==> src/rtl/icache_ctrl_if.sv <==
// icache_ctrl_if: CPU fetch port and block-fill memory port of the icache.
// slave = cache side, master = CPU/memory side.
interface icache_ctrl_if #(
  parameter int WORD_SIZE  = 32,
  parameter int BLOCK_SIZE = 8,
  parameter int MEM_SIZE   = 32
);
  localparam int OFF = $clog2(BLOCK_SIZE);
  localparam int BA  = $clog2(MEM_SIZE);
  localparam int AW  = BA + OFF + 2;
  localparam int LW  = WORD_SIZE * BLOCK_SIZE;

  logic                 cpu_req;
  logic [AW-1:0]        cpu_addr;
  logic                 flush;
  logic                 cpu_ready;
  logic [WORD_SIZE-1:0] cpu_instr;
  logic                 mem_ren;
  logic [BA-1:0]        mem_block_address;
  logic                 mem_ready;
  logic [LW-1:0]        mem_dout;
  logic [15:0]          miss_count;

  modport slave (
    input  cpu_req, cpu_addr, flush,
    input  mem_ready, mem_dout,
    output cpu_ready, cpu_instr,
    output mem_ren, mem_block_address,
    output miss_count
  );

  modport master (
    output cpu_req, cpu_addr, flush,
    output mem_ready, mem_dout,
    input  cpu_ready, cpu_instr,
    input  mem_ren, mem_block_address,
    input  miss_count
  );
endinterface

==> src/rtl/icache_ctrl.sv <==
// icache_ctrl: direct-mapped instruction cache, zero-cycle hits, block fills.
// Ports: clock, reset (async, active-high), bus (icache_ctrl_if.slave).
module icache_ctrl #(
  parameter int WORD_SIZE  = 32,
  parameter int BLOCK_SIZE = 8,
  parameter int MEM_SIZE   = 32,
  parameter int CACHE_SIZE = 4
) (
  input  logic         clock,
  input  logic         reset,
  icache_ctrl_if.slave bus
);
  localparam int OFF = $clog2(BLOCK_SIZE);
  localparam int IDX = $clog2(CACHE_SIZE);
  localparam int BA  = $clog2(MEM_SIZE);
  localparam int AW  = BA + OFF + 2;
  localparam int TAG = BA - IDX;
  localparam int LW  = WORD_SIZE * BLOCK_SIZE;

  typedef enum logic [1:0] {
    IDLE    = 2'd0,
    REQ     = 2'd1,
    RELEASE = 2'd2
  } state_t;

  state_t          state_q;
  logic [CACHE_SIZE-1:0] valid_q;
  logic [TAG-1:0]  tag_q  [CACHE_SIZE];
  logic [LW-1:0]   data_q [CACHE_SIZE];
  logic            mem_ren_q;
  logic [BA-1:0]   blk_q;
  logic [15:0]     miss_q;

  logic [OFF-1:0]  off;
  logic [IDX-1:0]  idx;
  logic [TAG-1:0]  tag;
  logic            lookup;
  logic            hit;
  logic [IDX-1:0]  fill_idx;
  logic [TAG-1:0]  fill_tag;
  logic            fill;

  assign off = bus.cpu_addr[OFF+1:2];
  assign idx = bus.cpu_addr[OFF+IDX+1:OFF+2];
  assign tag = bus.cpu_addr[AW-1:OFF+IDX+2];

  assign lookup = valid_q[idx] && (tag_q[idx] == tag);

  // flush wins over a hit in the same cycle
  assign hit = (state_q == IDLE) && bus.cpu_req
            && !bus.flush && lookup;

  assign bus.cpu_ready = hit;
  assign bus.cpu_instr = hit
    ? data_q[idx][off*WORD_SIZE +: WORD_SIZE]
    : '0;

  assign bus.mem_ren           = mem_ren_q;
  assign bus.mem_block_address = blk_q;
  assign bus.miss_count        = miss_q;

  assign fill_idx = blk_q[IDX-1:0];
  assign fill_tag = blk_q[BA-1:IDX];
  assign fill     = (state_q == REQ) && bus.mem_ready;

  always_ff @(posedge clock or posedge reset) begin
    if (reset) begin
      state_q   <= IDLE;
      valid_q   <= '0;
      mem_ren_q <= 1'b0;
      blk_q     <= '0;
      miss_q    <= '0;
    end else begin
      unique case (state_q)
        IDLE: begin
          if (bus.flush) begin
            valid_q <= '0;
          end else if (bus.cpu_req && !lookup) begin
            blk_q     <= {tag, idx};
            mem_ren_q <= 1'b1;
            state_q   <= REQ;
            if (miss_q != 16'hFFFF)
              miss_q <= miss_q + 16'd1;
          end
        end
        REQ: begin
          if (bus.mem_ready) begin
            valid_q[fill_idx] <= 1'b1;
            mem_ren_q         <= 1'b0;
            state_q           <= RELEASE;
          end
        end
        RELEASE: state_q <= IDLE;
        default: state_q <= IDLE;
      endcase
    end
  end

  // Line storage has no reset; a fill only happens in REQ, which reset
  // leaves immediately, so an aborted miss never writes a line.
  always_ff @(posedge clock) begin
    if (fill) begin
      data_q[fill_idx] <= bus.mem_dout;
      tag_q[fill_idx]  <= fill_tag;
    end
  end
endmodule

==> src/flat_wrapper.sv <==
// flat-port wrapper written by rule: the top's interface ports become plain ports
module icache_ctrl_flat 
#(
  parameter int WORD_SIZE  = 32,
  parameter int BLOCK_SIZE = 8,
  parameter int MEM_SIZE   = 32,
  parameter int CACHE_SIZE = 4
)
  (clock, reset, bus_cpu_req, bus_cpu_addr, bus_flush, bus_mem_ready, bus_mem_dout, bus_cpu_ready, bus_cpu_instr, bus_mem_ren, bus_mem_block_address, bus_miss_count);
  icache_ctrl_if #(.WORD_SIZE(WORD_SIZE), .BLOCK_SIZE(BLOCK_SIZE), .MEM_SIZE(MEM_SIZE)) bus_i ();
  input  logic clock;
  input  logic reset;
  input wire logic [$bits(bus_i.cpu_req)-1:0] bus_cpu_req;
  input wire logic [$bits(bus_i.cpu_addr)-1:0] bus_cpu_addr;
  input wire logic [$bits(bus_i.flush)-1:0] bus_flush;
  input wire logic [$bits(bus_i.mem_ready)-1:0] bus_mem_ready;
  input wire logic [$bits(bus_i.mem_dout)-1:0] bus_mem_dout;
  output wire logic [$bits(bus_i.cpu_ready)-1:0] bus_cpu_ready;
  output wire logic [$bits(bus_i.cpu_instr)-1:0] bus_cpu_instr;
  output wire logic [$bits(bus_i.mem_ren)-1:0] bus_mem_ren;
  output wire logic [$bits(bus_i.mem_block_address)-1:0] bus_mem_block_address;
  output wire logic [$bits(bus_i.miss_count)-1:0] bus_miss_count;
  assign bus_i.cpu_req = bus_cpu_req;
  assign bus_i.cpu_addr = bus_cpu_addr;
  assign bus_i.flush = bus_flush;
  assign bus_i.mem_ready = bus_mem_ready;
  assign bus_i.mem_dout = bus_mem_dout;
  assign bus_cpu_ready = bus_i.cpu_ready;
  assign bus_cpu_instr = bus_i.cpu_instr;
  assign bus_mem_ren = bus_i.mem_ren;
  assign bus_mem_block_address = bus_i.mem_block_address;
  assign bus_miss_count = bus_i.miss_count;
  icache_ctrl #(.WORD_SIZE(WORD_SIZE), .BLOCK_SIZE(BLOCK_SIZE), .MEM_SIZE(MEM_SIZE), .CACHE_SIZE(CACHE_SIZE)) u_core (.clock(clock), .reset(reset), .bus(bus_i));
endmodule
==> config.mk <==
export PLATFORM = asap7
export DESIGN_NAME = icache_ctrl_flat
export DESIGN_NICKNAME = d
export VERILOG_FILES = /design/src/rtl/icache_ctrl_if.sv /design/src/rtl/icache_ctrl.sv /design/src/flat_wrapper.sv
export SDC_FILE = /design/constraint.sdc
export NUM_CORES = 1
export LEC_CHECK = 0
export BUFFER_PORTS_ARGS = -buffer_cell BUFx4_ASAP7_75t_R
export CORE_MARGIN = 1.5
export CORE_UTILIZATION = 55
export CORNER = WC
export CTS_CLUSTER_SIZE = 25
export DETAILED_ROUTE_END_ITERATION = 6
export PLACE_DENSITY = 0.86
export SYNTH_ARGS = -nofsm -noshare
export SYNTH_HDL_FRONTEND = slang
export SYNTH_SLANG_ARGS = --single-unit
==> constraint.sdc <==
# times in ps, capacitances in fF
create_clock -name clock -period 680 [get_ports clock]
set_input_delay 170 -clock clock [delete_from_list [all_inputs] [get_ports clock]]
set_output_delay 170 -clock clock [all_outputs]
set_load 10 [all_outputs]
# After elaboration in Yosys (flattened, before gate mapping)
# Memories as Yosys holds them, arrays and structs flattened.
# Index checks and enable logic that the tools add are counted.
# totals
out_inout_bits	55
n_memories	2
wordCells	55
ff_bits	28
ram_bits	1036
input_bits	271
# mem_list
name	depth	word_bits	read_ports	rd_clocked_by_memory_dff	wr	line_no	text
u_core.data_q	4	256	1	0	1	icache_ctrl.sv:29	logic [LW-1:0] data_q [CACHE_SIZE];
u_core.tag_q	4	3	1	0	1	icache_ctrl.sv:28	logic [TAG-1:0] tag_q [CACHE_SIZE];
# classes
shifts	1
bitwise	2
magnitude_cmp	3
addsub	1
n_eq_ne	7
mux	18
n_reduce_logical	16
# op_table
op	count
indexed part select 256 x 9 -> 32 bit	1
2-to-1 mux 32 bit	1
adder 16 x 1 -> 16 bit (second input constant)	1
inequality test 16 bit (second input constant)	1
AND reduction 3 bit	3
2-to-1 mux 4 bit	2
inequality test 2 bit (second input constant)	4
one-hot mux 4 bit (2 select lines)	1
AND reduction 4 bit	2
logical AND 1 bit	7
2-to-1 mux 1 bit	7
< comparator 2 x 3 -> 1 bit (second input constant)	2
2-to-1 mux 2 bit	3
OR 4 bit	1
one-hot mux 2 bit (2 select lines)	1
equality test 3 bit	1
binary-select mux 1 bit (select 2 bit)	1
demux 1 bit (select 2 bit)	1
equality test 2 x 1 -> 1 bit (second input constant)	1
greater-or-equal comparator 2 x 1 -> 1 bit (second input constant)	1
zero test 1 bit	2
zero test 2 bit	1
one-hot mux 1 bit (2 select lines)	1
nonzero test 2 bit	1
inverter 1 bit	1

# Longest topological paths before layout
# Gate-level depths: netlist of the first run.
# depth
word_depth	8
depth_mapped	10
mapped_depth_nobuf	7

# Worst setup path before layout of the first run
# OpenSTA, ideal clock, no wires.
# synth_path
kind	input port to output port
startpoint	input port bus_cpu_addr[6]
endpoint	output port bus_cpu_instr[17]
path_buffers	3
required_ps	510.0
path_stages	10
arrival_time_ps	629.4
setup_slack_ps	-119.4
cell_sequence	BUFx3 > NAND2x1 > OA211x2 > OR3x1 > AOI221x1 > NAND3x1 > NOR2x1 > BUFx3 > BUFx4f > AND4x1
# synth_via
elab_chain_cells	5
word_cells_on_any_way	9
classes_between	1 x eq/ne; 1 x shift; 3 x mux; 2 x reduce/logical; 2 x memory
# synth_rtl
element	line_no	text
start: declaration	flat_wrapper.sv:14	input wire logic [$bits(bus_i.cpu_addr)-1:0] bus_cpu_addr;
memory read (4 x 3 bit) or binary-select mux 1 bit (select 2 bit) (tied branches)	--	
equality test 3 bit or 2-to-1 mux 1 bit (tied branches)	icache_ctrl.sv:47	assign lookup = valid_q[idx] && (tag_q[idx] == tag);
logical AND 1 bit *	icache_ctrl.sv:47	
logical AND 1 bit *	icache_ctrl.sv:51	&& !bus.flush && lookup;
named net bus_cpu_ready	flat_wrapper.sv:18	output wire logic [$bits(bus_i.cpu_ready)-1:0] bus_cpu_ready;
2-to-1 mux 32 bit *	icache_ctrl.sv:55	? data_q[idx][off*WORD_SIZE +: WORD_SIZE]
end: declaration	flat_wrapper.sv:19	output wire logic [$bits(bus_i.cpu_instr)-1:0] bus_cpu_instr;
# Mark *: on every way through the listed nets, which the timed path passes. The rest lies on a longest branch. The select of a mux whose other input is x is not followed.

# Worst setup path in the final report of the first run
# layout_path
startpoint	memory u_core.tag_q[3][2] (netlist name)
endpoint	output port bus_cpu_instr[6]
# layout_via
elab_chain_cells	5
# layout_rtl
element	line_no
start: declaration	icache_ctrl.sv:28
memory read (4 x 3 bit)	--
equality test 3 bit	icache_ctrl.sv:47
logical AND 1 bit	icache_ctrl.sv:47
logical AND 1 bit	icache_ctrl.sv:51
2-to-1 mux 32 bit	icache_ctrl.sv:55
# No other way between the ends.

==> out/qor.yml, run 1 <==
status: "finished, violations left"
violations: "setup timing"
crit_path_max_incr_delay_ps: 91
leakagePower_nw: 9800
drc: 0
syn_area_per_cell_um2: 0.125
layout-drive-gt1-share_pct: 31.2
gr-total-overflow: 0
ys.flop_type: "DFFHQNx1"
cts_buffer_depth: 3
yosys-top-cells-count: "1225 x AO21x1, 1036 x DFFHQNx1, 655 x NOR2x1"
stdcell_area_um2: 774
place_area_um2: 747
wl_per_cell_um: 2.71
grt.total_usage_pct: 13.0
via_count: 49865
p_total_mw: 5.81
finalNetCount: 6163
n_antenna_cell: 0
fmaxAchievable_ghz: 1.20
clk_pin_slew_ps: 27
yosysTopAreaCell: "DFFHQNx1"
synth_cell_types: 32
utilization_pct: 60.7
syn_inst: 5639
h-tree-depth: 2
gp_congestion: 0.593
synth-seq-cells: 1064
viasPerCell: 7.96
port_buffers: 323
hold_buffers: 0
yosysWarnings: 1
die_w_um: 38.8
fin_ws_ps: -152
hold_path.class: "in -> reg"
crit_path_top_delay_cell: "DFFHQNx1"
powerDensity_mw_per_mm2: 7520
grt_pass1_vias: 44538
grt_pass1_wl_um: 25100
reg2reg_depth: 7
rsz0062_at_grt: "true"
critPathLaunchType: "flop"
async_flop_share_pct: 2.63
yosysMostFrequentCell: "AO21x1"
maxCapViolCount: 0
r2r_start: "u_core.bus.miss_count[0]"
critPathBufInv: 2
root_buffer: "BUFx8"
syn2layout_area_growth_pct: 9.72
path_cells: "NAND2x1, OA211x2, AO21x1, XNOR2x2, NAND3x1, NOR2x2, BUFx6f, OA211x2, BUFx6f"
wirelength_um: 17000
r2r_slack_ps: 67
initial_core_util_pct: 55.3
synth_top_area_share_pct: 42.9
setup_tns_ps: -4614
synth_area_um2: 705
numCtsBuffers: 57
tritoncts: "built"
ant_nets: 0
crit_type: "reg -> out"
ir_drop_uv: 3390
hold_path.startpoint: "bus_mem_ready"
cts_sinks: 1064
worstPathArrival_ps: 662
ys_seq_area_share_pct: 44.4
slew_headroom_pct: 17.4
dr.pass1.iters: 6
cp.required_ps: 510
end_kind: "output pin"
finalSetupViolations: 33
drtIter0Drc: 1413
clock_skew_ps: 20.2
pin_count: 326
fp.coreArea_mm2: 0.00127
clkLatencyLatePin_ps: 162
hold_viol: 0
tightest_slew_ps: 264
cp_max_fo: 11
synthTopCellsByArea: "DFFHQNx1 43%, AO21x1 15%, NOR2x1 8.1%"
min_period_ps: 832
grt_max_degree: 60
dieHeight_um: 38.8
fin_crit_sh_pct: 122
slew_viol_final: 0
hold_depth: 3
rr_endpoint: "u_core.bus.miss_count[6]"
path_delay_family: "compound AO/OA/AOI/OAI gates"
hold_path_end: "u_core.state_q[0]"
num_rows: 132
dpl.hpwl_um: 12300
die-area_mm2: 0.00151
## cell families (layout without fill, tap and decap cells)
| logic type | Yosys count | after routing | synth area share, % |
|---|---|---|---|
| AND/OR/NAND/NOR | 1705 | 1705 | 21.3 |
| AO/OA/AOI/OAI | 1857 | 1857 | 25.9 |
| XOR/XNOR | 14 | 14 | 0.335 |
| other | 1 | 28 | 0.00620 |
| buffers and inverters | 998 | 1267 | 8.17 |
| flip-flops | 1064 | 1064 | 44.4 |
## flip-flops by register name (all words and copies together), names as in the netlist
register,count
u_core.valid_q,4
u_core.state_q,2
u_core.bus.mem_ren,1
u_core.bus.mem_block_address,5
u_core.bus.miss_count,16
u_core.data_q,1024
u_core.tag_q,12
## power breakdown
group	internal (mW)	total [mW]	switching (mW)
clock network	0.578	1.09	0.507
logic	0.984	1.66	0.673
registers	2.66	3.07	0.405
## per-stage QoR
stage | std cells | hold slack, ps | setup WS [ps]
finish | 6266 | 51.4 | -152
global route | 6266 | 41.0 | -172
CTS | 6262 | 43.4 | -164
detailed placement | 6159 | 85.8 | -137
global placement | 6159 | 83.6 | -136
floorplan | 5666 | 80.1 | -66.5
## cell type report
type                       count  area (um2)
fill                        6101         501
multi-input combinational   3576         335
sequential                  1064         313
timing repair buffer         622        66.1
inverter                     543        23.9
clock buffer                  92        23.7
tap                          331        9.65
tie                           28        1.22
clock inverter                10        1.20
## cells in the final DEF, fill, tap and decap left out, types with 4 or more instances in the layout
master and count:
AND2x2 523, AND3x1 9, AND4x1 5, AND4x2 21, AO21x1 1225, AO221x1 13, AOI21x1 4, BUFx10 11
BUFx16f 54, BUFx2 121, BUFx3 56, BUFx4 288, BUFx4f 13, BUFx5 18, BUFx6f 143, BUFx8 5
DFFASRHQNx1 28, DFFHQNx1 1036, INVx1 538, INVx3 5, INVx5 4, NAND2x1 406, NOR2x1 654, OA211x2 488
OA21x2 30, OA33x2 44, OAI21x1 51, OR3x1 59, OR4x1 15, TIEHIx1 28, XNOR2x1 8, XNOR2x2 6
## routing by layer
layer	vias up	GRT usage, %	wire length [um]
M2	26999	28.1	5540
M7	-	0	0
M4	384	4.60	2420
M3	3375	26.6	8170
M5	18	4.32	863
M1	19089	-	-
M6	0	0	2
## how the worst max path moves through the flow
stage | startpoint | end | slack [ps] | depth (start not counted)
final | u_core.tag_q[3][2] | bus_cpu_instr[6] | -152 | 9
after global routing | u_core.tag_q[3][0] | bus_cpu_instr[6] | -172 | 9
after CTS | u_core.tag_q[3][0] | bus_cpu_instr[6] | -164 | 9
after detailed placement | bus_cpu_addr[6] | bus_cpu_instr[18] | -137 | 10
after global placement | bus_cpu_addr[6] | bus_cpu_instr[4] | -136 | 10
after floorplan | bus_cpu_addr[6] | bus_cpu_instr[17] | -66 | 10
## worst register-to-register path: stages, from the launching register on
cell and delay (ps):
DFFASRHQNx1 124, OR4x1 78, OR3x1 61, OR5x1 103
OR3x1 71, NOR2x2 51, OR3x1 51, XNOR2x1 35
## timing repair
| action | in CTS | in global routing |
|---|---|---|
| gates cloned | 1 | 0 |
| resized for setup | 70 | 2 |
| endpoints found under the setup margin | 33 | 33 |
| setup buffers | 0 | 4 |
| pin swaps | 8 | 5 |
No activity file was read; power rests on OpenSTA's default activity.
==> run 2: changes to the inputs <==
--- a/config.mk
+++ b/config.mk
@@ -5,6 +5,7 @@
 export SDC_FILE = /design/constraint.sdc
 export NUM_CORES = 1
 export LEC_CHECK = 0
+export ABC_AREA = 1
 export BUFFER_PORTS_ARGS = -buffer_cell BUFx4_ASAP7_75t_R
 export CORE_MARGIN = 1.5
 export CORE_UTILIZATION = 55
==> run 2 against run 1 <==
  * The flow still finishes with violations (setup timing)
  * Critical path depth up 1
  * Synthesized area up 1.4%
  * Count of clock-buffer cells in the layout down 4
  * Sequential cell count unchanged
  * Final cell count down 0.29%
  * Via count up 0.51%
  * Critical endpoint is now bus_cpu_instr[7]
==> out/qor.yml, run 2 <==
n_antenna_cell: 0  # unchanged
setup_tns_ps: -2862  # was -4614 ps
p_sw_mw: 1.92  # was 1.58 mW
yosysMostFrequentCell: "AO21x1"  # unchanged
syn_inst: 5496  # was 5639
finalSetupViolations: 33  # unchanged
gp_congestion: 0.593  # about the same
p_comb_share_pct: 30.4  # was 28.6%
synth-seq-cells: 1064  # unchanged
fp.coreArea_mm2: 0.00129  # was 0.00127 mm2
end_kind: "output pin"  # unchanged
clock_skew_ps: 19.6  # was 20.2 ps
maxCapViolCount: 0  # unchanged
synth_area_um2: 715  # was 705 um2
path_cells: "AND2x2, NOR2x1, OAI21x1, NAND2x2, NOR2x2, NAND3x2, BUFx12f, BUFx12f, NOR3x2, BUFx6f"  # was NAND2x1, OA211x2, AO21x1, XNOR2x2, NAND3x1, NOR2x2, BUFx6f, OA211x2, BUFx6f
layout_common_cells: "1760 x AO21x1, 1204 x NOR2x1, 1036 x DFFHQNx1"  # was 1225 x AO21x1, 1036 x DFFHQNx1, 654 x NOR2x1
worstPathArrival_ps: 605  # was 662 ps
clkLatencyLatePin_ps: 163  # was 162 ps
largest_reg_flops: 1024  # unchanged
yosys-top-cells-count: "1760 x AO21x1, 1210 x NOR2x1, 1036 x DFFHQNx1"  # was 1225 x AO21x1, 1036 x DFFHQNx1, 655 x NOR2x1
dieHeight_um: 39.1  # was 38.8 um
fmaxAchievable_ghz: 1.29  # was 1.20 GHz
tightest_slew_ps: 222  # was 264 ps
power_frac_clock_pct: 17.1  # was 18.7%
dpl.hpwl_um: 12500  # was 12300 um
seqPwrFrac_pct: 52.5  # was 52.7%
dp_slack_ps: -119  # was -137 ps
powerDensity_mw_per_mm2: 8160  # was 7520 mW/mm2
hold_path.class: "in -> reg"  # unchanged
violations: "setup timing"  # unchanged
internal-power_mw: 4.62  # was 4.22 mW
async_flop_share_pct: 2.63  # unchanged
cts_sinks: 1064  # unchanged
crit_type: "reg -> out"  # unchanged
utilization_pct: 62.0  # was 60.7%
die_w_um: 39.1  # was 38.8 um
cp_common_cell: "BUFx12f"
synthTopCellsByArea: "DFFHQNx1 42%, AO21x1 22%, NOR2x1 15%"  # was DFFHQNx1 43%, AO21x1 15%, NOR2x1 8.1%
p_sw_share_pct: 29.3  # was 27.2%
critPathLaunchType: "flop"  # unchanged
finalNetCount: 6138  # was 6163
cp_max_fo: 11  # unchanged
slew_headroom_pct: 30.6  # was 17.4%
grt.total_usage_pct: 13.3  # was 13.0%
min_period_ps: 775  # was 832 ps
root_buffer: "BUFx8"  # unchanged
synth_cell_types: 32  # unchanged
die-area_mm2: 0.00153  # was 0.00151 mm2
initial_core_util_pct: 55.3  # about the same
syn2layout_area_growth_pct: 12.2  # was 9.72%
wl_per_cell_um: 2.78  # was 2.71 um
status: "finished, violations left"  # unchanged
tritoncts: "built"  # unchanged
cts_buffer_depth: 3  # unchanged
gr-total-overflow: 0  # unchanged
cp.required_ps: 510  # about the same
crit_path_max_incr_delay_ps: 100  # was 91 ps
via_count: 50121  # was 49865
crit_path_top_delay_cell: "DFFHQNx1"  # unchanged
viasPerCell: 8.02  # was 7.96
h-tree-depth: 2  # unchanged
yosysTopAreaCell: "DFFHQNx1"  # unchanged
layout-drive-gt1-share_pct: 17.2  # was 31.2%
slew_viol_final: 0  # unchanged
numCtsBuffers: 57  # unchanged
port_buffers: 323  # unchanged
wirelength_um: 17400  # was 17000 um
hold_viol: 0  # unchanged
ys_seq_area_share_pct: 43.7  # was 44.4%
grt_max_degree: 75  # was 60
leakagePower_nw: 9050  # was 9800 nW
ant_nets: 0  # unchanged
syn_area_per_cell_um2: 0.130  # was 0.125 um2
num_rows: 133  # was 132
fin_crit_sh_pct: 114  # was 122%
drtIter0Drc: 1108  # was 1413
ys.flop_type: "DFFHQNx1"  # unchanged
synth_top_area_share_pct: 42.2  # was 42.9%
whs_ps: 50.3  # was 51.4 ps
grt_pass1_vias: 44757  # was 44538
ir_drop_uv: 3170  # was 3390 uV
pin_count: 326  # unchanged
fin_ws_ps: -95.5  # was -152 ps
layout_commonest_cell: "AO21x1"  # unchanged
dr.pass1.iters: 4  # was 6
top_register: "u_core.data_q"  # unchanged
clk_pin_slew_ps: 26  # was 27 ps
grt_pass1_wl_um: 25800  # was 25100 um
yosysWarnings: 1  # unchanged
drc: 0  # unchanged
rsz0062_at_grt: "true"  # unchanged
## run 2: final timing paths
| check | start | endpoint | slack, ps | depth (start not counted) |
|---|---|---|---|---|
| max reg2reg | u_core.bus.miss_count[0] | u_core.bus.miss_count[3] | 111 | 7 |
| min reg2reg | u_core.bus.mem_ren | u_core.bus.mem_ren | 83 | 1 |
| max in group asynchronous | reset | u_core.valid_q[0] | 527 | 3 |
| min | bus_mem_ready | u_core.state_q[0] | 50 | 3 |
| min in group asynchronous | reset | u_core.bus.miss_count[14] | 88 | 3 |
| max | u_core.tag_q[1][2] | bus_cpu_instr[7] | -95 | 10 |
## run 2: cell families (layout without fill, tap and decap cells)
family / count (synthesis) / after routing / synth area share [%]
AO/OA/AOI/OAI: 2341 / 2341 / 31.0
AND/OR/NAND/NOR: 1560 / 1560 / 19.7
flip-flops: 1064 / 1064 / 43.7
buffers and inverters: 520 / 912 / 5.35
XOR/XNOR: 10 / 10 / 0.224
other: 1 / 28 / 0.00612
## run 2: metrics by stage
step / cell area (um2) / std cells / total power [mW]
floorplan: 721 / 5523 / 5.15
global placement: 768 / 6107 / 5.39
detailed placement: 768 / 6107 / 5.43
CTS: 799 / 6227 / 6.53
global route: 802 / 6248 / 6.72
finish: 802 / 6248 / 6.55
## run 2: power by group through the flow
stage	registers (mW)	logic, mW	clock network, mW
2_1_floorplan	3.42	1.73	0
3_3_place_gp	3.47	1.92	0
3_5_place_dp	3.48	1.96	0
4_1_cts	3.43	1.98	1.12
5_1_grt	3.48	2.09	1.16
6_report	3.44	1.99	1.12
## run 2: timing repair
action | CTS | global route
resized for setup | 88 | 24
hold buffers | 0 | 0
hold endpoints to repair | 0 | 0
setup endpoints to repair | 33 | 33
setup buffers | 10 | 17
cloned | 3 | 4
pin swaps | 9 | 17
## run 2: layout make-up
class                      instances  area [um2]
clock buffer                      88        23.9
clock inverter                    19        2.70
fill                            6090         491
inverter                          56        3.12
multi-input combinational       3911         369
sequential                      1064         313
tap                              333        9.71
tie                               28        1.22
timing repair buffer             748        79.9
timing repair inverter             1       0.117
## run 2: critical path: cells and delay by family (launching register included)
family,cells,cell delay (ps)
DFF,1,100
and+or+nand+nor,6,180
AOI/OAI and AO/OA,1,23
buffers and inverters,3,122
## run 2: per-layer routing
layer / wire length [um] / track usage, %
M2: 6000 / 31.2
M5: 669 / 3.15
M3: 8160 / 26.0
M7: 0 / 0
M6: 6 / 0
M4: 2550 / 4.71
==> run 3: changes to the inputs <==
==> constraint.sdc (replaced) <==
# times in ps, capacitances in fF
create_clock -name clock -period 680 [get_ports clock]
set_input_delay 136 -clock clock [delete_from_list [all_inputs] [get_ports clock]]
set_output_delay 136 -clock clock [all_outputs]
set_load 10 [all_outputs]
==> run 3 against run 2 <==
  * Final cell count down 0.90%
  * Global-route usage down 0.29 points
  * Register-to-register slack better by 9 ps
  * The run still ends with setup timing unresolved
  * First-iteration DRC count up 9.0%
  * Die area unchanged
  * Critical endpoint is now bus_cpu_instr[28]
  * Cell area down 0.86%
  * Largest power group unchanged
==> out/qor.yml, run 3 (synthesis results as in run 2) <==
status: "finished, violations left"  # unchanged
violations: "setup timing"  # unchanged
crit_path_top_delay_cell: "DFFASRHQNx1"  # was DFFHQNx1
crit_type: "reg -> out"  # unchanged
hold_viol: 0  # unchanged
cp.required_ps: 544  # was 510 ps
end_kind: "output pin"  # unchanged
dp.cells: 6076  # was 6107
rsz0062_at_grt: "true"  # unchanged
wl_m3_um: 7920  # was 8160 um
utilization_pct: 61.5  # was 62.0%
layout_common_cells: "1760 x AO21x1, 1210 x NOR2x1, 1036 x DFFHQNx1"  # was 1760 x AO21x1, 1204 x NOR2x1, 1036 x DFFHQNx1
finalNetCount: 6081  # was 6138
path_cells: "NOR2x1, INVx1, AOI21x1, NOR2x1, INVx1, NAND2x1, NOR2x2, NAND3x2, BUFx12f, BUFx12f, NOR3x1, BUFx6f"  # was AND2x2, NOR2x1, OAI21x1, NAND2x2, NOR2x2, NAND3x2, BUFx12f, BUFx12f, NOR3x2, BUFx6f
die_w_um: 39.1  # unchanged
routed.top_layer: "M6"  # unchanged
m2_length_um: 5830  # was 6000 um
viasPerCell: 8.02  # about the same
clk_pin_slew_ps: 28  # was 26 ps
gr-total-overflow: 0  # unchanged
dpl.hpwl_um: 12300  # was 12500 um
p_sw_mw: 1.91  # was 1.92 mW
clock_skew_ps: 19.1  # was 19.6 ps
p_comb_share_pct: 30.2  # was 30.4%
drc: 0  # unchanged
hold_path.startpoint: "bus_mem_dout[134]"  # was bus_mem_ready
power_frac_clock_pct: 17.2  # was 17.1%
initial_core_util_pct: 55.3  # unchanged
cts_sinks: 1064  # unchanged
gp_congestion: 0.594  # was 0.593
num_rows: 133  # unchanged
tritoncts: "built"  # unchanged
dieHeight_um: 39.1  # unchanged
tightest_slew_ps: 285  # was 222 ps
slew_headroom_pct: 11.1  # was 30.6%
dr_wl_m4_um: 2520  # was 2550 um
via_count: 49638  # was 50121
critPathLaunchType: "flop"  # unchanged
grt.total_usage_pct: 13.0  # was 13.3%
port_buffers: 323  # unchanged
hold_buffers: 0  # unchanged
crit_start: "u_core.valid_q[2]"  # was u_core.tag_q[1][2]
grt_pass1_wl_um: 25400  # was 25800 um
crit_path_max_incr_delay_ps: 96  # was 100 ps
layout-drive-gt1-share_pct: 16.3  # was 17.2%
slew_viol_final: 0  # unchanged
fin_crit_sh_pct: 108  # was 114%
hold_path.class: "in -> reg"  # unchanged
fmaxAchievable_ghz: 1.36  # was 1.29 GHz
powerDensity_mw_per_mm2: 8230  # was 8160 mW/mm2
wirelength_um: 17000  # was 17400 um
ant_nets: 0  # unchanged
pin_count: 326  # unchanged
final_cell_count_no_fill: 6192  # was 6248
whs_ps: 17.9  # was 50.3 ps
numCtsBuffers: 57  # unchanged
top_register: "u_core.data_q"  # unchanged
internal-power_mw: 4.62  # about the same
n_antenna_cell: 0  # unchanged
fin_ws_ps: -56.8  # was -95.5 ps
largest_reg_flops: 1024  # unchanged
seqPwrFrac_pct: 52.5  # about the same
grt_pass1_vias: 45090  # was 44757
finalSetupViolations: 33  # unchanged
cts_buffer_depth: 3  # unchanged
fp.coreArea_mm2: 0.00129  # unchanged
root_buffer: "BUFx8"  # unchanged
leakagePower_nw: 8980  # was 9050 nW
layout_commonest_cell: "AO21x1"  # unchanged
drtIter0Drc: 1208  # was 1108
h-tree-depth: 2  # unchanged
r2r_start: "u_core.bus.miss_count[0]"  # unchanged
ir_drop_uv: 3020  # was 3170 uV
worstPathArrival_ps: 601  # was 605 ps
p_sw_share_pct: 29.2  # was 29.3%
syn2layout_area_growth_pct: 11.2  # was 12.2%
grt_max_degree: 88  # was 75
cp_max_fo: 8  # was 11
wl_per_cell_um: 2.74  # was 2.78 um
maxCapViolCount: 0  # unchanged
p_total_mw: 6.54  # was 6.55 mW
dr.pass1.iters: 4  # unchanged
die-area_mm2: 0.00153  # unchanged
dp_slack_ps: -42.8  # was -119 ps
min_period_ps: 737  # was 775 ps
clkLatencyLatePin_ps: 161  # was 163 ps
[run 3: changes by cell type in the layout (fill, tap and decap cells not counted), moves of 6 or more]
cell     previous run  this run
BUFx5              26        32
BUFx4f             15         8
INVx5               0         8
BUFx6f            153       160
NOR2x1           1204      1210
NOR2x2              7         1
BUFx2             184       153
BUFx3              81        58
BUFx12f            15         7
[run 3: final timing paths]
kind / depth (start not counted) / end / slack, ps
min in group asynchronous: 2 / u_core.state_q[1] / 42
max in group asynchronous: 3 / u_core.bus.miss_count[2] / 480
min: 2 / u_core.data_q[0][134] / 18
max reg2reg: 7 / u_core.bus.miss_count[1] / 120
max: 12 / bus_cpu_instr[28] / -57
min reg2reg: 1 / u_core.bus.mem_ren / 85
[run 3: worst max-delay path, delay by kind of cell, from the launching register on]
family,cells,cell delay (ps)
and+or+nand+nor,6,155
buffers and inverters,5,154
DFF,1,96
AOI/OAI and AO/OA,1,17
[run 3: power groups by stage]
| stage | clock network (mW) | registers (mW) | logic (mW) |
|---|---|---|---|
| finish | 1.13 | 3.44 | 1.98 |
| global route | 1.17 | 3.48 | 2.07 |
| CTS | 1.13 | 3.43 | 1.97 |
| detailed placement | 0 | 3.48 | 1.94 |
| global placement | 0 | 3.47 | 1.91 |
| floorplan | 0 | 3.42 | 1.73 |
[run 3: through the flow]
stage | setup TNS [ps] | instance area, um2
finish | -1549 | 795
global route | -2288 | 795
CTS | -1671 | 794
detailed placement | -1037 | 762
global placement | -923 | 762
floorplan | 0 | 716
[run 3: metal layers]
layer	track usage, %	vias to the layer above
M6	0	0
M5	3.58	4
M4	4.76	357
M3	25.3	3296
M2	30.1	26933
M7	0	-
M1	-	19048
[run 3: repair_timing]
| action | CTS | global route |
|---|---|---|
| setup buffers | 5 | 2 |
| resized for setup | 109 | 8 |
| pin swaps | 2 | 3 |
| gates cloned | 1 | 0 |
| setup endpoints to repair | 33 | 33 |
[run 3: area by class of cell]
cell class	count	area, um2
Clock buffer	88	24.4
Multi-Input combinational cell	3911	368
Fill cell	6117	498
Clock inverter	20	2.07
Sequential cell	1064	313
Inverter	56	2.93
Tap cell	333	9.71
Timing Repair Buffer	692	74.2
Tie cell	28	1.22
